[config.mk]
export PLATFORM = ihp-sg13g2
export DESIGN_NAME = decoder_v3
export DESIGN_NICKNAME = d
export VERILOG_FILES = /design/src/rtl/decoder_pkg.sv /design/src/rtl/decoder_fifo.sv /design/src/rtl/decoder_v3.sv
export SDC_FILE = /design/constraint.sdc
export NUM_CORES = 1
export LEC_CHECK = 0
export ABC_AREA = 1
export BUFFER_PORTS_ARGS = -buffer_cell sg13g2_buf_2
export CAP_MARGIN = 20
export CORE_UTILIZATION = 25
export CTS_CLUSTER_DIAMETER = 40
export DETAILED_ROUTE_END_ITERATION = 8
export PLACE_DENSITY = 0.51
export RECOVER_POWER = 50
export SLEW_MARGIN = 40
export SYNTH_ARGS = -nofsm -noshare
export SYNTH_HDL_FRONTEND = slang
export SYNTH_SLANG_ARGS = --single-unit
export TNS_END_PERCENT = 1
[constraint.sdc]
create_clock -name clk -period 2.27 [get_ports clk]
set_input_delay 0.1135 -clock clk [delete_from_list [all_inputs] [get_ports clk]]
set_output_delay 0.1135 -clock clk [all_outputs]
set_load 0.05 [all_outputs]
[src/rtl/decoder_pkg.sv]
// Shared types and constants for decoder_v3: opcode encodings, instruction
// classes, FSM states and ALU funct constants.
package decoder_pkg;

  typedef enum logic [6:0] {
    OP_S_TYPE = 7'b0000011,
    OP_I_TYPE = 7'b0010011,
    OP_R_TYPE = 7'b0110011,
    OP_U_LUI  = 7'b0110111
  } instr_type_e;

  typedef enum logic [2:0] {
    CLS_I,
    CLS_R,
    CLS_S,
    CLS_U,
    CLS_UDEF
  } instr_cls_e;

  typedef enum logic [1:0] {
    IDLE    = 2'd0,
    ISSUE   = 2'd1,
    EXECUTE = 2'd2
  } state_e;

  // funct3 of the shift-right group; only there does instr[30] select SRA/SRL
  localparam logic [2:0] FUNCT3_SRX = 3'b101;
  localparam logic [3:0] ALU_NOP    = 4'b0000;

  function automatic instr_cls_e classify(input logic [6:0] op);
    case (op)
      OP_I_TYPE: return CLS_I;
      OP_R_TYPE: return CLS_R;
      OP_S_TYPE: return CLS_S;
      OP_U_LUI:  return CLS_U;
      default:   return CLS_UDEF;
    endcase
  endfunction

endpackage

[src/rtl/decoder_fifo.sv]
// Instruction queue for decoder_v3; pointers carry an extra wrap bit so
// full and empty are distinguished without a separate counter.
module decoder_fifo #(
  parameter int WIDTH = 32,
  parameter int DEPTH = 2
) (
  input  logic             clk,
  input  logic             reset_n,
  input  logic             push,
  input  logic             pop,
  input  logic [WIDTH-1:0] din,
  output logic             full,
  output logic             empty,
  output logic [WIDTH-1:0] head
);

  localparam int AW = $clog2(DEPTH);

  logic [AW:0]      wr_ptr;
  logic [AW:0]      rd_ptr;
  logic [WIDTH-1:0] mem [DEPTH];

  always_ff @(posedge clk or negedge reset_n) begin
    if (!reset_n) begin
      wr_ptr <= '0;
      rd_ptr <= '0;
    end else begin
      if (push && !full)  wr_ptr <= wr_ptr + 1'b1;
      if (pop  && !empty) rd_ptr <= rd_ptr + 1'b1;
    end
  end

  always_ff @(posedge clk) begin
    if (push && !full) mem[wr_ptr[AW-1:0]] <= din;
  end

  assign full  = (wr_ptr[AW] != rd_ptr[AW]) && (wr_ptr[AW-1:0] == rd_ptr[AW-1:0]);
  assign empty = (wr_ptr == rd_ptr);
  assign head  = mem[rd_ptr[AW-1:0]];

endmodule

[src/rtl/decoder_v3.sv]
// Queued instruction decoder with op_done watchdog. Optional illegal-opcode
// trapping is enabled by defining DECODER_ILLEGAL_TRAP_EN.
module decoder_v3
  import decoder_pkg::*;
#(
  parameter int XLEN    = 32,
  parameter int REG_AW  = 5,
  parameter int QDEPTH  = 2,
  parameter int TIMEOUT = 16
) (
  input  logic                clk,
  input  logic                reset_n,
  input  logic [31:0]         instr,
  input  logic                instr_valid,
  output logic                instr_ready,
  input  logic                op_done,
  output logic [3:0]          opcode,
  output logic [XLEN-1:0]     imme_data,
  output logic                rd2_imme_sel,
  output logic [3*REG_AW-1:0] rs1_rs2_rd,
  output logic                rs_addr_valid,
  output logic                rs_store,
  output logic                rd_wr_en,
  output logic                busy,
  output logic                timeout_err,
  output logic                illegal_instr
);

  localparam int CW = (TIMEOUT > 1) ? $clog2(TIMEOUT) : 1;

  state_e          state, state_nxt;
  logic [31:0]     instr_reg;
  logic [31:0]     q_head;
  logic            q_full, q_empty, q_push, q_pop;
  logic [CW-1:0]   wd_cnt;
  logic            wd_expire;

  instr_cls_e      cls;
  logic [2:0]      f3;
  logic [3:0]      opc_dec;
  logic [XLEN-1:0] imm_dec;
  logic            sel_dec, wr_dec, st_dec;
  logic [REG_AW-1:0] rs1_f;

  // no bypass: a full queue refuses the push even while popping
  assign q_push      = instr_valid && !q_full;
  assign instr_ready = !q_full;

  decoder_fifo #(
    .WIDTH(32),
    .DEPTH(QDEPTH)
  ) u_fifo (
    .clk    (clk),
    .reset_n(reset_n),
    .push   (q_push),
    .pop    (q_pop),
    .din    (instr),
    .full   (q_full),
    .empty  (q_empty),
    .head   (q_head)
  );

  assign wd_expire = (TIMEOUT != 0) && (state == EXECUTE) && !op_done &&
                     (wd_cnt == CW'(TIMEOUT - 1));

  always_ff @(posedge clk or negedge reset_n) begin
    if (!reset_n) begin
      state       <= IDLE;
      instr_reg   <= '0;
      wd_cnt      <= '0;
      timeout_err <= 1'b0;
    end else begin
      state       <= state_nxt;
      timeout_err <= wd_expire;
      if (q_pop) instr_reg <= q_head;
      // held at zero outside EXECUTE, so it starts cleared on every entry
      if (state != EXECUTE)  wd_cnt <= '0;
      else if (!op_done)     wd_cnt <= wd_cnt + 1'b1;
    end
  end

  always_comb begin
    cls     = classify(instr_reg[6:0]);
    f3      = instr_reg[14:12];
    opc_dec = ALU_NOP;
    imm_dec = '0;
    sel_dec = 1'b1;
    wr_dec  = 1'b0;
    st_dec  = 1'b0;
    case (cls)
      CLS_I: begin
        opc_dec = {instr_reg[30] & (f3 == FUNCT3_SRX), f3};
        imm_dec = XLEN'($signed(instr_reg[31:20]));
        sel_dec = 1'b0;
        wr_dec  = 1'b1;
      end
      CLS_R: begin
        opc_dec = {instr_reg[30], f3};
        wr_dec  = 1'b1;
      end
      CLS_S: begin
        imm_dec = XLEN'($signed({instr_reg[31:25], instr_reg[11:7]}));
        sel_dec = 1'b0;
        st_dec  = 1'b1;
      end
      CLS_U: begin
        imm_dec = XLEN'($signed({instr_reg[31:12], 12'b0}));
        sel_dec = 1'b0;
        wr_dec  = 1'b1;
      end
      default: ;
    endcase
    rs1_f = (cls == CLS_U) ? '0 : REG_AW'(instr_reg[19:15]);
  end

  always_comb begin
    state_nxt     = state;
    q_pop         = 1'b0;
    opcode        = ALU_NOP;
    imme_data     = '0;
    rd2_imme_sel  = 1'b1;
    rs1_rs2_rd    = '0;
    rs_addr_valid = 1'b0;
    rs_store      = 1'b0;
    rd_wr_en      = 1'b0;
    illegal_instr = 1'b0;
    case (state)
      IDLE: begin
        if (!q_empty) begin
          q_pop     = 1'b1;
          state_nxt = ISSUE;
        end
      end
      ISSUE: begin
        state_nxt     = EXECUTE;
        rs_addr_valid = 1'b1;
        rs1_rs2_rd    = {rs1_f, REG_AW'(instr_reg[24:20]), REG_AW'(instr_reg[11:7])};
        rd2_imme_sel  = sel_dec;
        rd_wr_en      = wr_dec;
        rs_store      = st_dec;
        opcode        = opc_dec;
        imme_data     = imm_dec;
`ifdef DECODER_ILLEGAL_TRAP_EN
        if (cls == CLS_UDEF) begin
          state_nxt     = IDLE;
          rs_addr_valid = 1'b0;
          rs1_rs2_rd    = '0;
          rd_wr_en      = 1'b0;
          rs_store      = 1'b0;
          illegal_instr = 1'b1;
        end
`endif
      end
      EXECUTE: begin
        if (op_done || wd_expire) state_nxt = IDLE;
        rd2_imme_sel = sel_dec;
        rd_wr_en     = wr_dec;
        opcode       = opc_dec;
        imme_data    = imm_dec;
      end
      default: state_nxt = IDLE;
    endcase
  end

  assign busy = (state != IDLE) || !q_empty;

endmodule

==> key figures, run 1 <==
Synth
  • Mux cell area share after synthesis: 0.168%
  • Post-synthesis simple-gate area fraction: 33.7%
  • Top cells by area, synth: dfrbpq_1 (49%), nand2_2 (13%), nand4_1 (7.5%)
  • Compound-Gate Fraction of Synth Area: 6.32%
  • Synthesized area per cell: 16.4 um^2
  • Sequential fraction of the synthesis area: 48.7%
  • Area share of the largest cell type after synthesis: 48.7%
  • Yosys top cell by area: dfrbpq_1
  • Ys Warns: 1
  • XOR/XNOR Fraction of Synth Area: 0.674%
  • Largest family of logic cells by synthesized area: simple AND/OR/NAND/NOR gates
  • Syn Inst Count: 656
  • Cell area after synthesis: 10800 um^2
  • Synth cell types: 29
  • Seq cells post-synth: 107

Min path
  • Hold wc startpoint: instr[11]
  • Hold Crit Depth: 3
  • Hold Path Class: primary input to flip-flop
  • Worst hold endpoint: u_fifo.mem[0][11]

Routing
  • WL Metal3: 11.5 mm
  • First-iteration detailed-routing DRC count: 184
  • Final routed DRC violation total: 0
  • Vias per inst: 5.36
  • WL Metal2: 10.3 mm
  • DR vias: 4718
  • Post-Route WL: 22.0 mm
  • Detail Route Antenna Nets: 0
  • Metal4 wire length: 174 um
  • TritonRoute pass-1 iters: 4
  • Highest metal used: Metal4
  • DR WL/cell: 24.9 um

Cells and area
  • Area grow syn2layout: 19.0%
  • Most common cell after layout, fill and taps aside: nand2_2
  • Layout fillers: 2886
  • Share of layout cells above drive strength 1: 26.1%
  • Fin nets: 913
  • Largest register FFs: 64
  • ANT cells: 0
  • Most frequent cells in the layout: nand2_2 (124), dfrbpq_1 (107), nand2_1 (94), buf_1 (86), buf_2 (83)

STA
  • Max-fanout violation count: 1
  • Setup TNS: 0 ns
  • Unrepaired setup endpoints after global routing: false
  • Slew @ Worst Pin: 0.525 ns
  • Final Hold Fails: 0
  • Fin. max-slew vios: 0
  • Min Tclk post-route: 1.73 ns
  • Setup ws final: 0.540 ns
  • Worst hold slack: 0.0147 ns
  • Clock Skew: 0.00250 ns
  • Finish-stage setup viols: 0
  • Max-slew headroom: 79.1%
  • Period utilisation layout: 76.2%
  • Highest Clock Rate: 578 MHz

Run status
  • Run status: complete, but fails checks
  • Failing checks: fanout limit

Global route
  • Largest net degree at the start of global routing: 17
  • Overall Global Routing Usage: 5.09%
  • Antenna violations before repair: 0
  • First-pass GRT wire length: 33.2 mm
  • Total congestion overflow: 0
  • Vias in the first global route: 5051

Floorplan
  • Num tapcells: 0
  • Width of the die: 243 um
  • Chip height: 243 um
  • Site Rows: 54
  • Boundary pin count: 95
  • Initial Util: 25.5%
  • Core area: 42200 um^2
  • Die ar.: 58800 um^2

Worst setup path
  • Critical Path End Type: primary output
  • Crit-path cells: inv_4 > nor2_1 > inv_1 > nand2_2 > and3_2 > nand2_2 > buf_1 > buf_1 > nand2_1 > buf_2
  • Worst R2R Start: u_fifo.rd_ptr[0]
  • Crit start category: flip-flop
  • CP max FO: 8
  • Critical path type: flip-flop to primary output
  • Max stage delay on crit path: 0.21 ns
  • CP max stage cell: dfrbpq_1
  • Reg2reg end: u_fifo.mem[1][2]
  • Critical Path RT: 2.16 ns
  • Reg2reg path depth: 8
  • Worst EP arrival: 1.62 ns
  • Worst R2R Setup Slack: 0.79 ns

Clock tree
  • Clock Tree Root: buf_8
  • Clk buf depth: 2
  • Clk slew on worst S/H paths: 0.03 ns
  • CTS H-tree lvls: 4
  • CTS buffer count: 17
  • Later-pin clock latency in the skew report: 0.30 ns
  • Clk sinks: 107
  • CTS tree: built

Job
  • Max Cap Viol: 0

Pwr
  • VDD IR max: 12900 uV
  • Power Density: 654 nW/um^2
  • Pleak: 1900 nW

Placement
  • Setup WS pre-CTS: 0.776 ns
  • IO buf count: 93
  • HPWL Detailed: 18.2 mm
  • Routability cong.: 0.470
[stage by stage]
step | std cells | instance area [um^2] | utilization (%) | power [W]
final | 880 | 12800 | 30.3 | 0.00838
after global routing | 880 | 12800 | 30.3 | 0.00892
after CTS | 878 | 12800 | 30.4 | 0.00853
after detailed placement | 834 | 11700 | 27.7 | 0.00687
after global placement | 834 | 11700 | 27.7 | 0.00685
after floorplan | 719 | 11200 | - | 0.00658
[worst max path at each step]
stage / start / to / slack (ns) / cells after the start
6_report: state[1] / imme_data[26] / 0.54 / 10
3_3_place_gp: u_fifo.wr_ptr[1] / u_fifo.mem[0][9] / 0.82 / 6
5_1_grt: state[1] / imme_data[17] / 0.30 / 10
2_1_floorplan: state[1] / imme_data[31] / 0.88 / 8
3_5_place_dp: u_fifo.rd_ptr[0] / u_fifo.mem[1][2] / 0.78 / 8
4_1_cts: instr_reg[0] / imme_data[26] / 0.51 / 8
[cells in the mapped netlist, drive strengths merged]
library cell  instances
nand3                 6
and2                  2
nand4                74
nor2b                37
dfrbpq              107
nand2               218
and3                  2
a21oi                40
o21ai                35
tiehi                 1
mux2                  1
xor2                  1
nor2                 30
inv                  34
buf                  54
xnor2                 4
nor3                  8
nand2b                1
tielo                 1
[what timing repair did]
item,in CTS,in global routing
setup buffers,0,0
hold buffers,22,2
resized for setup,0,0
hold endpoints to repair,32,2
[where the power goes]
part / switching, W / total (W) / internal (W)
Sequential: 0.000382 / 0.00413 / 0.00374
Clock: 0.000536 / 0.00160 / 0.00106
Combinational: 0.00169 / 0.00265 / 0.000963
Total: 0.00261 / 0.00838 / 0.00577
[critical path: cells and delay by family (launching register included)]
kind / cells / cell delay (ns)
buffers and inverters: 5 / 0.59
DFF: 1 / 0.21
and+or+nand+nor: 5 / 0.52
[area by class of cell]
type	instances	area, um^2	area share, %
Clock buffer	17	749	5.85
Clock inverter	5	27.2	0.212
Inverter	34	196	1.53
Multi-Input combinational cell	459	4360	34.0
Sequential cell	107	5240	40.9
Tie cell	65	472	3.68
Timing Repair Buffer	193	1770	13.8
[layer usage]
| layer | vias to the layer above | track usage (%) |
|---|---|---|
| Metal2 | 2067 | 11.0 |
| Metal1 | 2625 | - |
| Metal5 | - | 0 |
| Metal3 | 26 | 9.44 |
| Metal4 | 0 | 0 |
[cell families (layout without fill, tap and decap cells)]
group,Yosys count,in the layout
and+or+nand+nor,378,378
muxes,1,1
xor gates and xnor gates,5,5
buffers and inverters,88,249
AOI/OAI and AO/OA,75,75
other,2,65
DFF,107,107
No activity file was read; power rests on OpenSTA's default activity.
==> inputs of run 2 (changes only) <==
- PLACE_DENSITY: 0.51 -> 0.53
- clock period: 2.27 -> 1.4 ns (I/O delays scaled with it)
==> run 2 against run 1 <==
The flow still finishes with violations (fanout limit). Flip-flop and latch count stayed put. Setup slack worse by 0.51 ns. Count of clock-buffer cells in the layout stayed put. Clock skew is 0.0025 ns higher. Via count is 4.9% higher. Sequential share of layout area is 3.4 points lower. Global-route usage hardly changed. First-iteration DRC count is 1.1% higher. Power is 67% higher. Clock power is 63% higher. Critical path type unchanged.
==> key figures, run 2 (synthesis results as in run 1) <==
Run status
  • Run status: complete, but fails checks
  • Failing checks: fanout limit

Worst setup path
  • CP max stage cell: dfrbpq_2
  • Critical Path End Type: primary output
  • Delay-heaviest family, CP: simple AND/OR/NAND/NOR gates
  • Reg2reg path depth: 6 (-2)
  • Max stage delay on crit path: 0.20 ns (about the same)
  • Worst R2R Start: u_fifo.wr_ptr[1]
  • Crit-path cells: buf_1 > nor2_2 > and3_2 > nand2_2 > buf_8 > nand2_2 > buf_8
  • Reg2reg end: u_fifo.mem[0][19]
  • Crit start category: flip-flop
  • CP max FO: 8 (unchanged)
  • Worst R2R Setup Slack: 0.11 ns (-0.68 ns)
  • Critical Path RT: 1.33 ns (-0.83 ns)
  • Critical path type: flip-flop to primary output
  • Worst EP arrival: 1.30 ns (-0.32 ns)
  • WP buf/inv: 3 (-2)

Cells and area
  • Largest register FFs: 64 (unchanged)
  • Most common cell after layout, fill and taps aside: nand2_2
  • Area grow syn2layout: 29.8%
  • Final instance area: 14000 um^2 (+9.1%)
  • ANT cells: 0 (unchanged)
  • Share of layout cells above drive strength 1: 32.4% (+6.3 points)
  • Final Non-Filler Cells: 920 (+4.5%)
  • Most frequent cells in the layout: nand2_2 (154), dfrbpq_1 (103), buf_1 (94), nand4_1 (74)
  • Fin nets: 953 (+4.4%)
  • Area of the multi-input gates: 4510 um^2 (+3.5%)
  • Register area: 5250 um^2 (+0.14%)
  • Final Util: 33.1% (+2.8 points)
  • Layout fillers: 2776 (-3.8%)

Job
  • Max Cap Viol: 0 (unchanged)

Global route
  • Largest net degree at the start of global routing: 17 (unchanged)
  • Total congestion overflow: 0 (unchanged)
  • Vias in the first global route: 5326 (+5.4%)
  • Antenna violations before repair: 0 (unchanged)
  • Overall Global Routing Usage: 5.07% (-0.026 points)
  • First-pass GRT wire length: 34.1 mm (+2.8%)

Min path
  • Hold Crit Depth: 3 (unchanged)
  • Hold Path Class: primary input to flip-flop
  • Hold wc startpoint: instr_valid
  • Worst hold endpoint: u_fifo.mem[0][12]

STA
  • Unrepaired setup endpoints after global routing: true
  • Clock Skew: 0.00497 ns (+0.00246 ns)
  • Finish-stage setup viols: 0 (unchanged)
  • Fin. max-slew vios: 0 (unchanged)
  • Min Tclk post-route: 1.37 ns
  • Slew @ Worst Pin: 0.515 ns (-0.0104 ns)
  • Setup ws final: 0.0315 ns (-0.508 ns)
  • Worst hold slack: 0.0459 ns (+0.0312 ns)
  • Highest Clock Rate: 731 MHz
  • Max-fanout violation count: 1 (unchanged)
  • Period utilisation layout: 97.7%
  • Max-slew headroom: 79.5% (+0.41 points)
  • Final Hold Fails: 0 (unchanged)

Pwr
  • VDD IR max: 25300 uV (+95%)
  • Power Density: 1000 nW/um^2 (+53%)
  • Pleak: 1860 nW (-1.9%)

Routing
  • Final routed DRC violation total: 0 (unchanged)
  • DR vias: 4951 (+4.9%)
  • Metal4 wire length: 145 um (-17%)
  • WL Metal2: 10.8 mm (+5.3%)
  • DR WL/cell: 24.2 um (-3.1%)
  • Highest metal used: Metal4
  • WL Metal3: 11.3 mm (-2.0%)
  • First-iteration detailed-routing DRC count: 186 (+1.1%)
  • Post-Route WL: 22.2 mm (+1.3%)
  • TritonRoute pass-1 iters: 4 (unchanged)
  • Detail Route Antenna Nets: 0 (unchanged)
  • Vias per inst: 5.38 (+0.38%)

Placement
  • Setup WS pre-CTS: 0.0774 ns (-0.698 ns)
  • Routability cong.: 0.467 (-0.72%)
  • Cell Area, Placed: 11900 um^2 (+1.3%)
  • Placed cells: 840 (+0.72%)
  • IO buf count: 93 (unchanged)
  • HPWL Detailed: 17.9 mm (-1.9%)

Floorplan
  • Chip height: 243 um (unchanged)
  • Width of the die: 243 um (unchanged)
  • Num tapcells: 0 (unchanged)
  • Die ar.: 58800 um^2 (unchanged)
  • Initial Util: 25.5% (unchanged)
  • Core area: 42200 um^2 (unchanged)
  • Boundary pin count: 95 (unchanged)
  • Site Rows: 54 (unchanged)

Clock tree
  • Later-pin clock latency in the skew report: 0.30 ns (about the same)
  • CTS tree: built
  • Clk slew on worst S/H paths: 0.03 ns (about the same)
  • Clk buf depth: 2 (unchanged)
  • Clk sinks: 107 (unchanged)
  • CTS buffer count: 17 (unchanged)
  • Clock Tree Root: buf_8
  • CTS H-tree lvls: 4 (unchanged)
run 2: per-stage QoR:
step / setup TNS, ns / total power (W)
global route: -2.01 / 0.0149
CTS: -0.246 / 0.0141
detailed placement: 0 / 0.0113
global placement: 0 / 0.0113
floorplan: 0 / 0.0107
finish: 0 / 0.0140
run 2: layout make-up:
cell class | instances | area share [%]
Clock buffer | 17 | 5.36
Clock inverter | 5 | 0.195
Inverter | 34 | 1.43
Multi-Input combinational cell | 459 | 32.3
Sequential cell | 107 | 37.5
Tie cell | 65 | 3.37
Timing Repair Buffer | 233 | 19.8
run 2: tightest hold or removal path, cell delays in order:
cell     delay, ns
buf_2         0.11
nand4_1       0.08
nand2_2       0.04
run 2: how the worst max path moves through the flow:
stage | from | end | slack, ns | cells after the start
4_1_cts | instr_reg[0] | imme_data[23] | -0.03 | 7
2_1_floorplan | state[1] | imme_data[31] | 0.06 | 8
6_report | instr_reg[5] | imme_data[12] | 0.03 | 7
3_5_place_dp | u_fifo.wr_ptr[1] | u_fifo.mem[0][11] | 0.08 | 6
5_1_grt | instr_reg[5] | imme_data[18] | -0.08 | 7
3_3_place_gp | u_fifo.wr_ptr[1] | u_fifo.mem[0][11] | 0.11 | 6
run 2: per-layer routing:
layer	GRT usage, %	vias to the layer above
Metal4	0	0
Metal2	11.1	2201
Metal3	9.32	42
Metal5	0	-
Metal1	-	2708
run 2: what timing repair did:
item	in CTS	in global routing
resized for setup	52	67
setup buffers	9	16
endpoints found under the setup margin	31	75
hold buffers	33	0
endpoints found under the hold margin	66	0
pin swaps	2	11
run 2: power breakdown:
part	internal [W]	switching [W]
Clock	0.00172	0.000883
Sequential	0.00608	0.000614
Combinational	0.00185	0.00284
Total	0.00965	0.00433
==> inputs of run 3 (changes only) <==
- HOLD_SLACK_MARGIN: not set -> 0.08
==> run 3 against run 2 <==
The run still ends with fanout limit unresolved. Sequential power about the same. Largest cell class unchanged. Clock power hardly changed. Cell count is 0.22% higher. Core utilization increased by 0.056 points. Setup slack got worse by 0.0012 ns. Critical endpoint is now rd_wr_en.
==> key figures, run 3 (synthesis results as in run 1) <==
Floorplan
  • Chip height: 243 um (unchanged)
  • Width of the die: 243 um (unchanged)
  • Boundary pin count: 95 (unchanged)
  • Die ar.: 58800 um^2 (unchanged)
  • Initial Util: 25.5% (unchanged)
  • Num tapcells: 0 (unchanged)
  • Core area: 42200 um^2 (unchanged)
  • Site Rows: 54 (unchanged)

Routing
  • Highest metal used: Metal4
  • WL Metal3: 11.3 mm (+0.25%)
  • DR WL/cell: 24.1 um (-0.15%)
  • Metal4 wire length: 152 um (+4.8%)
  • Detail Route Antenna Nets: 0 (unchanged)
  • Final routed DRC violation total: 0 (unchanged)
  • DR vias: 4975 (+0.48%)
  • Vias per inst: 5.40 (+0.27%)
  • First-iteration detailed-routing DRC count: 193 (+3.8%)
  • TritonRoute pass-1 iters: 4 (unchanged)
  • WL Metal2: 10.8 mm (-0.18%)
  • Post-Route WL: 22.3 mm (about the same)

STA
  • Min Tclk post-route: 1.37 ns (+0.00115 ns)
  • Fin. max-slew vios: 0 (unchanged)
  • Max-slew headroom: 79.3% (-0.23 points)
  • Period utilisation layout: 97.8% (about the same)
  • Final Hold Fails: 0 (unchanged)
  • Max-fanout violation count: 1 (unchanged)
  • Worst hold slack: 0.283 ns (+0.237 ns)
  • Highest Clock Rate: 730 MHz (about the same)
  • Clock Skew: 0.00502 ns (+0.0000509 ns)
  • Setup TNS: 0 ns (unchanged)
  • Unrepaired setup endpoints after global routing: true
  • Finish-stage setup viols: 0 (unchanged)
  • Slew @ Worst Pin: 0.520 ns (+0.00570 ns)

Global route
  • Overall Global Routing Usage: 5.07% (about the same)
  • Total congestion overflow: 0 (unchanged)
  • Antenna violations before repair: 0 (unchanged)
  • First-pass GRT wire length: 34.2 mm (about the same)
  • Largest net degree at the start of global routing: 17 (unchanged)
  • Vias in the first global route: 5338 (+0.23%)

Placement
  • HPWL Detailed: 17.9 mm (unchanged)
  • Cell Area, Placed: 11900 um^2 (unchanged)
  • IO buf count: 93 (unchanged)
  • Routability cong.: 0.467 (unchanged)
  • Placed cells: 840 (unchanged)

Min path
  • Hold wc startpoint: u_fifo.mem[0][1]
  • Hold Crit Depth: 2 (-1)
  • Hold Path Class: flip-flop to flip-flop
  • Worst hold endpoint: u_fifo.mem[0][1]

Cells and area
  • Register area: 5250 um^2 (unchanged)
  • Area grow syn2layout: 30.0%
  • Area of the multi-input gates: 4500 um^2 (-0.24%)
  • Share of layout cells above drive strength 1: 32.1% (-0.29 points)
  • Final Non-Filler Cells: 922 (+0.22%)
  • Largest register FFs: 64 (unchanged)
  • Most common cell after layout, fill and taps aside: nand2_2
  • Layout fillers: 2775 (-0.036%)
  • Fin nets: 955 (+0.21%)
  • ANT cells: 0 (unchanged)
  • Most frequent cells in the layout: nand2_2 (151), dfrbpq_1 (103), buf_1 (93), nand4_1 (74), nand2_1 (67)
  • Final instance area: 14000 um^2 (+0.17%)

Clock tree
  • Clk buf depth: 2 (unchanged)
  • Clk slew on worst S/H paths: 0.03 ns (about the same)
  • Later-pin clock latency in the skew report: 0.30 ns (about the same)
  • CTS buffer count: 17 (unchanged)
  • Clock Tree Root: buf_8
  • Clk sinks: 107 (unchanged)
  • CTS H-tree lvls: 4 (unchanged)
  • CTS tree: built

Worst setup path
  • Crit start category: flip-flop
  • Critical path type: flip-flop to primary output
  • CP max FO: 5 (-3)
  • Worst R2R Setup Slack: 0.11 ns (about the same)
  • Worst EP arrival: 1.30 ns (about the same)
  • Critical Path RT: 1.33 ns (about the same)
  • Critical Path End Type: primary output
  • Reg2reg path depth: 6 (unchanged)
  • Reg2reg end: u_fifo.mem[0][19]
  • Worst R2R Start: u_fifo.wr_ptr[1]

Pwr
  • Pleak: 1860 nW (about the same)
  • VDD IR max: 21700 uV (-14%)
  • Power Density: 999 nW/um^2 (-0.16%)
  • Pwr Total: 0.0140 W (about the same)

Run status
  • Run status: complete, but fails checks
  • Failing checks: fanout limit

Job
  • Max Cap Viol: 0 (unchanged)
==> run 3: final cells by class <==
type,count,area share [%]
repair buffers,235,20.0
clock buffers,17,5.35
clock inverters,5,0.194
flip-flops and latches,107,37.5
tie cells,65,3.37
inverters,34,1.43
multi-input cells,459,32.1
==> run 3: where the power goes <==
part           internal, W  switching (W)  total, W
clock network      0.00172       0.000884   0.00261
logic              0.00185        0.00284   0.00469
registers          0.00608       0.000611   0.00669
==> run 3: through the flow <==
step	utilization, %	setup slack, ns
2_1_floorplan	-	0.0562
3_3_place_gp	28.1	0.106
3_5_place_dp	28.1	0.0774
4_1_cts	32.1	-0.0311
5_1_grt	33.2	-0.0810
6_report	33.2	0.0304
==> run 3: worst max path at each step <==
stage,from,endpoint,slack (ns),cells after the start
after detailed placement,u_fifo.wr_ptr[1],u_fifo.mem[0][11],0.08,6
after CTS,instr_reg[0],imme_data[23],-0.03,7
after global routing,instr_reg[5],imme_data[18],-0.08,7
after floorplan,state[1],imme_data[31],0.06,8
final,state[1],rd_wr_en,0.03,12
after global placement,u_fifo.wr_ptr[1],u_fifo.mem[0][11],0.11,6
==> run 3: critical path, cell delays in order (launching register included) <==
cell and delay, ns:
dfrbpq_2 0.20, inv_4 0.03, nor2_2 0.08, inv_2 0.05
nand2_2 0.06, nand3_1 0.10, buf_4 0.10, buf_1 0.06
buf_1 0.06, buf_1 0.06, buf_1 0.08, nand2_2 0.04
buf_8 0.09
==> run 3: per-layer routing <==
| layer | up-vias | global-route usage (%) |
|---|---|---|
| Metal1 | 2712 | - |
| Metal2 | 2224 | 11.1 |
| Metal3 | 39 | 9.32 |
| Metal4 | 0 | 0 |
| Metal5 | - | 0 |
==> run 3: what timing repair did <==
| action | in CTS | in global routing |
|---|---|---|
| endpoints found under the hold margin | 73 | 0 |
| endpoints found under the setup margin | 31 | 75 |
| setup buffers | 9 | 16 |
| pin swaps | 2 | 11 |
| gates resized for setup | 52 | 67 |
| hold buffers | 35 | 0 |
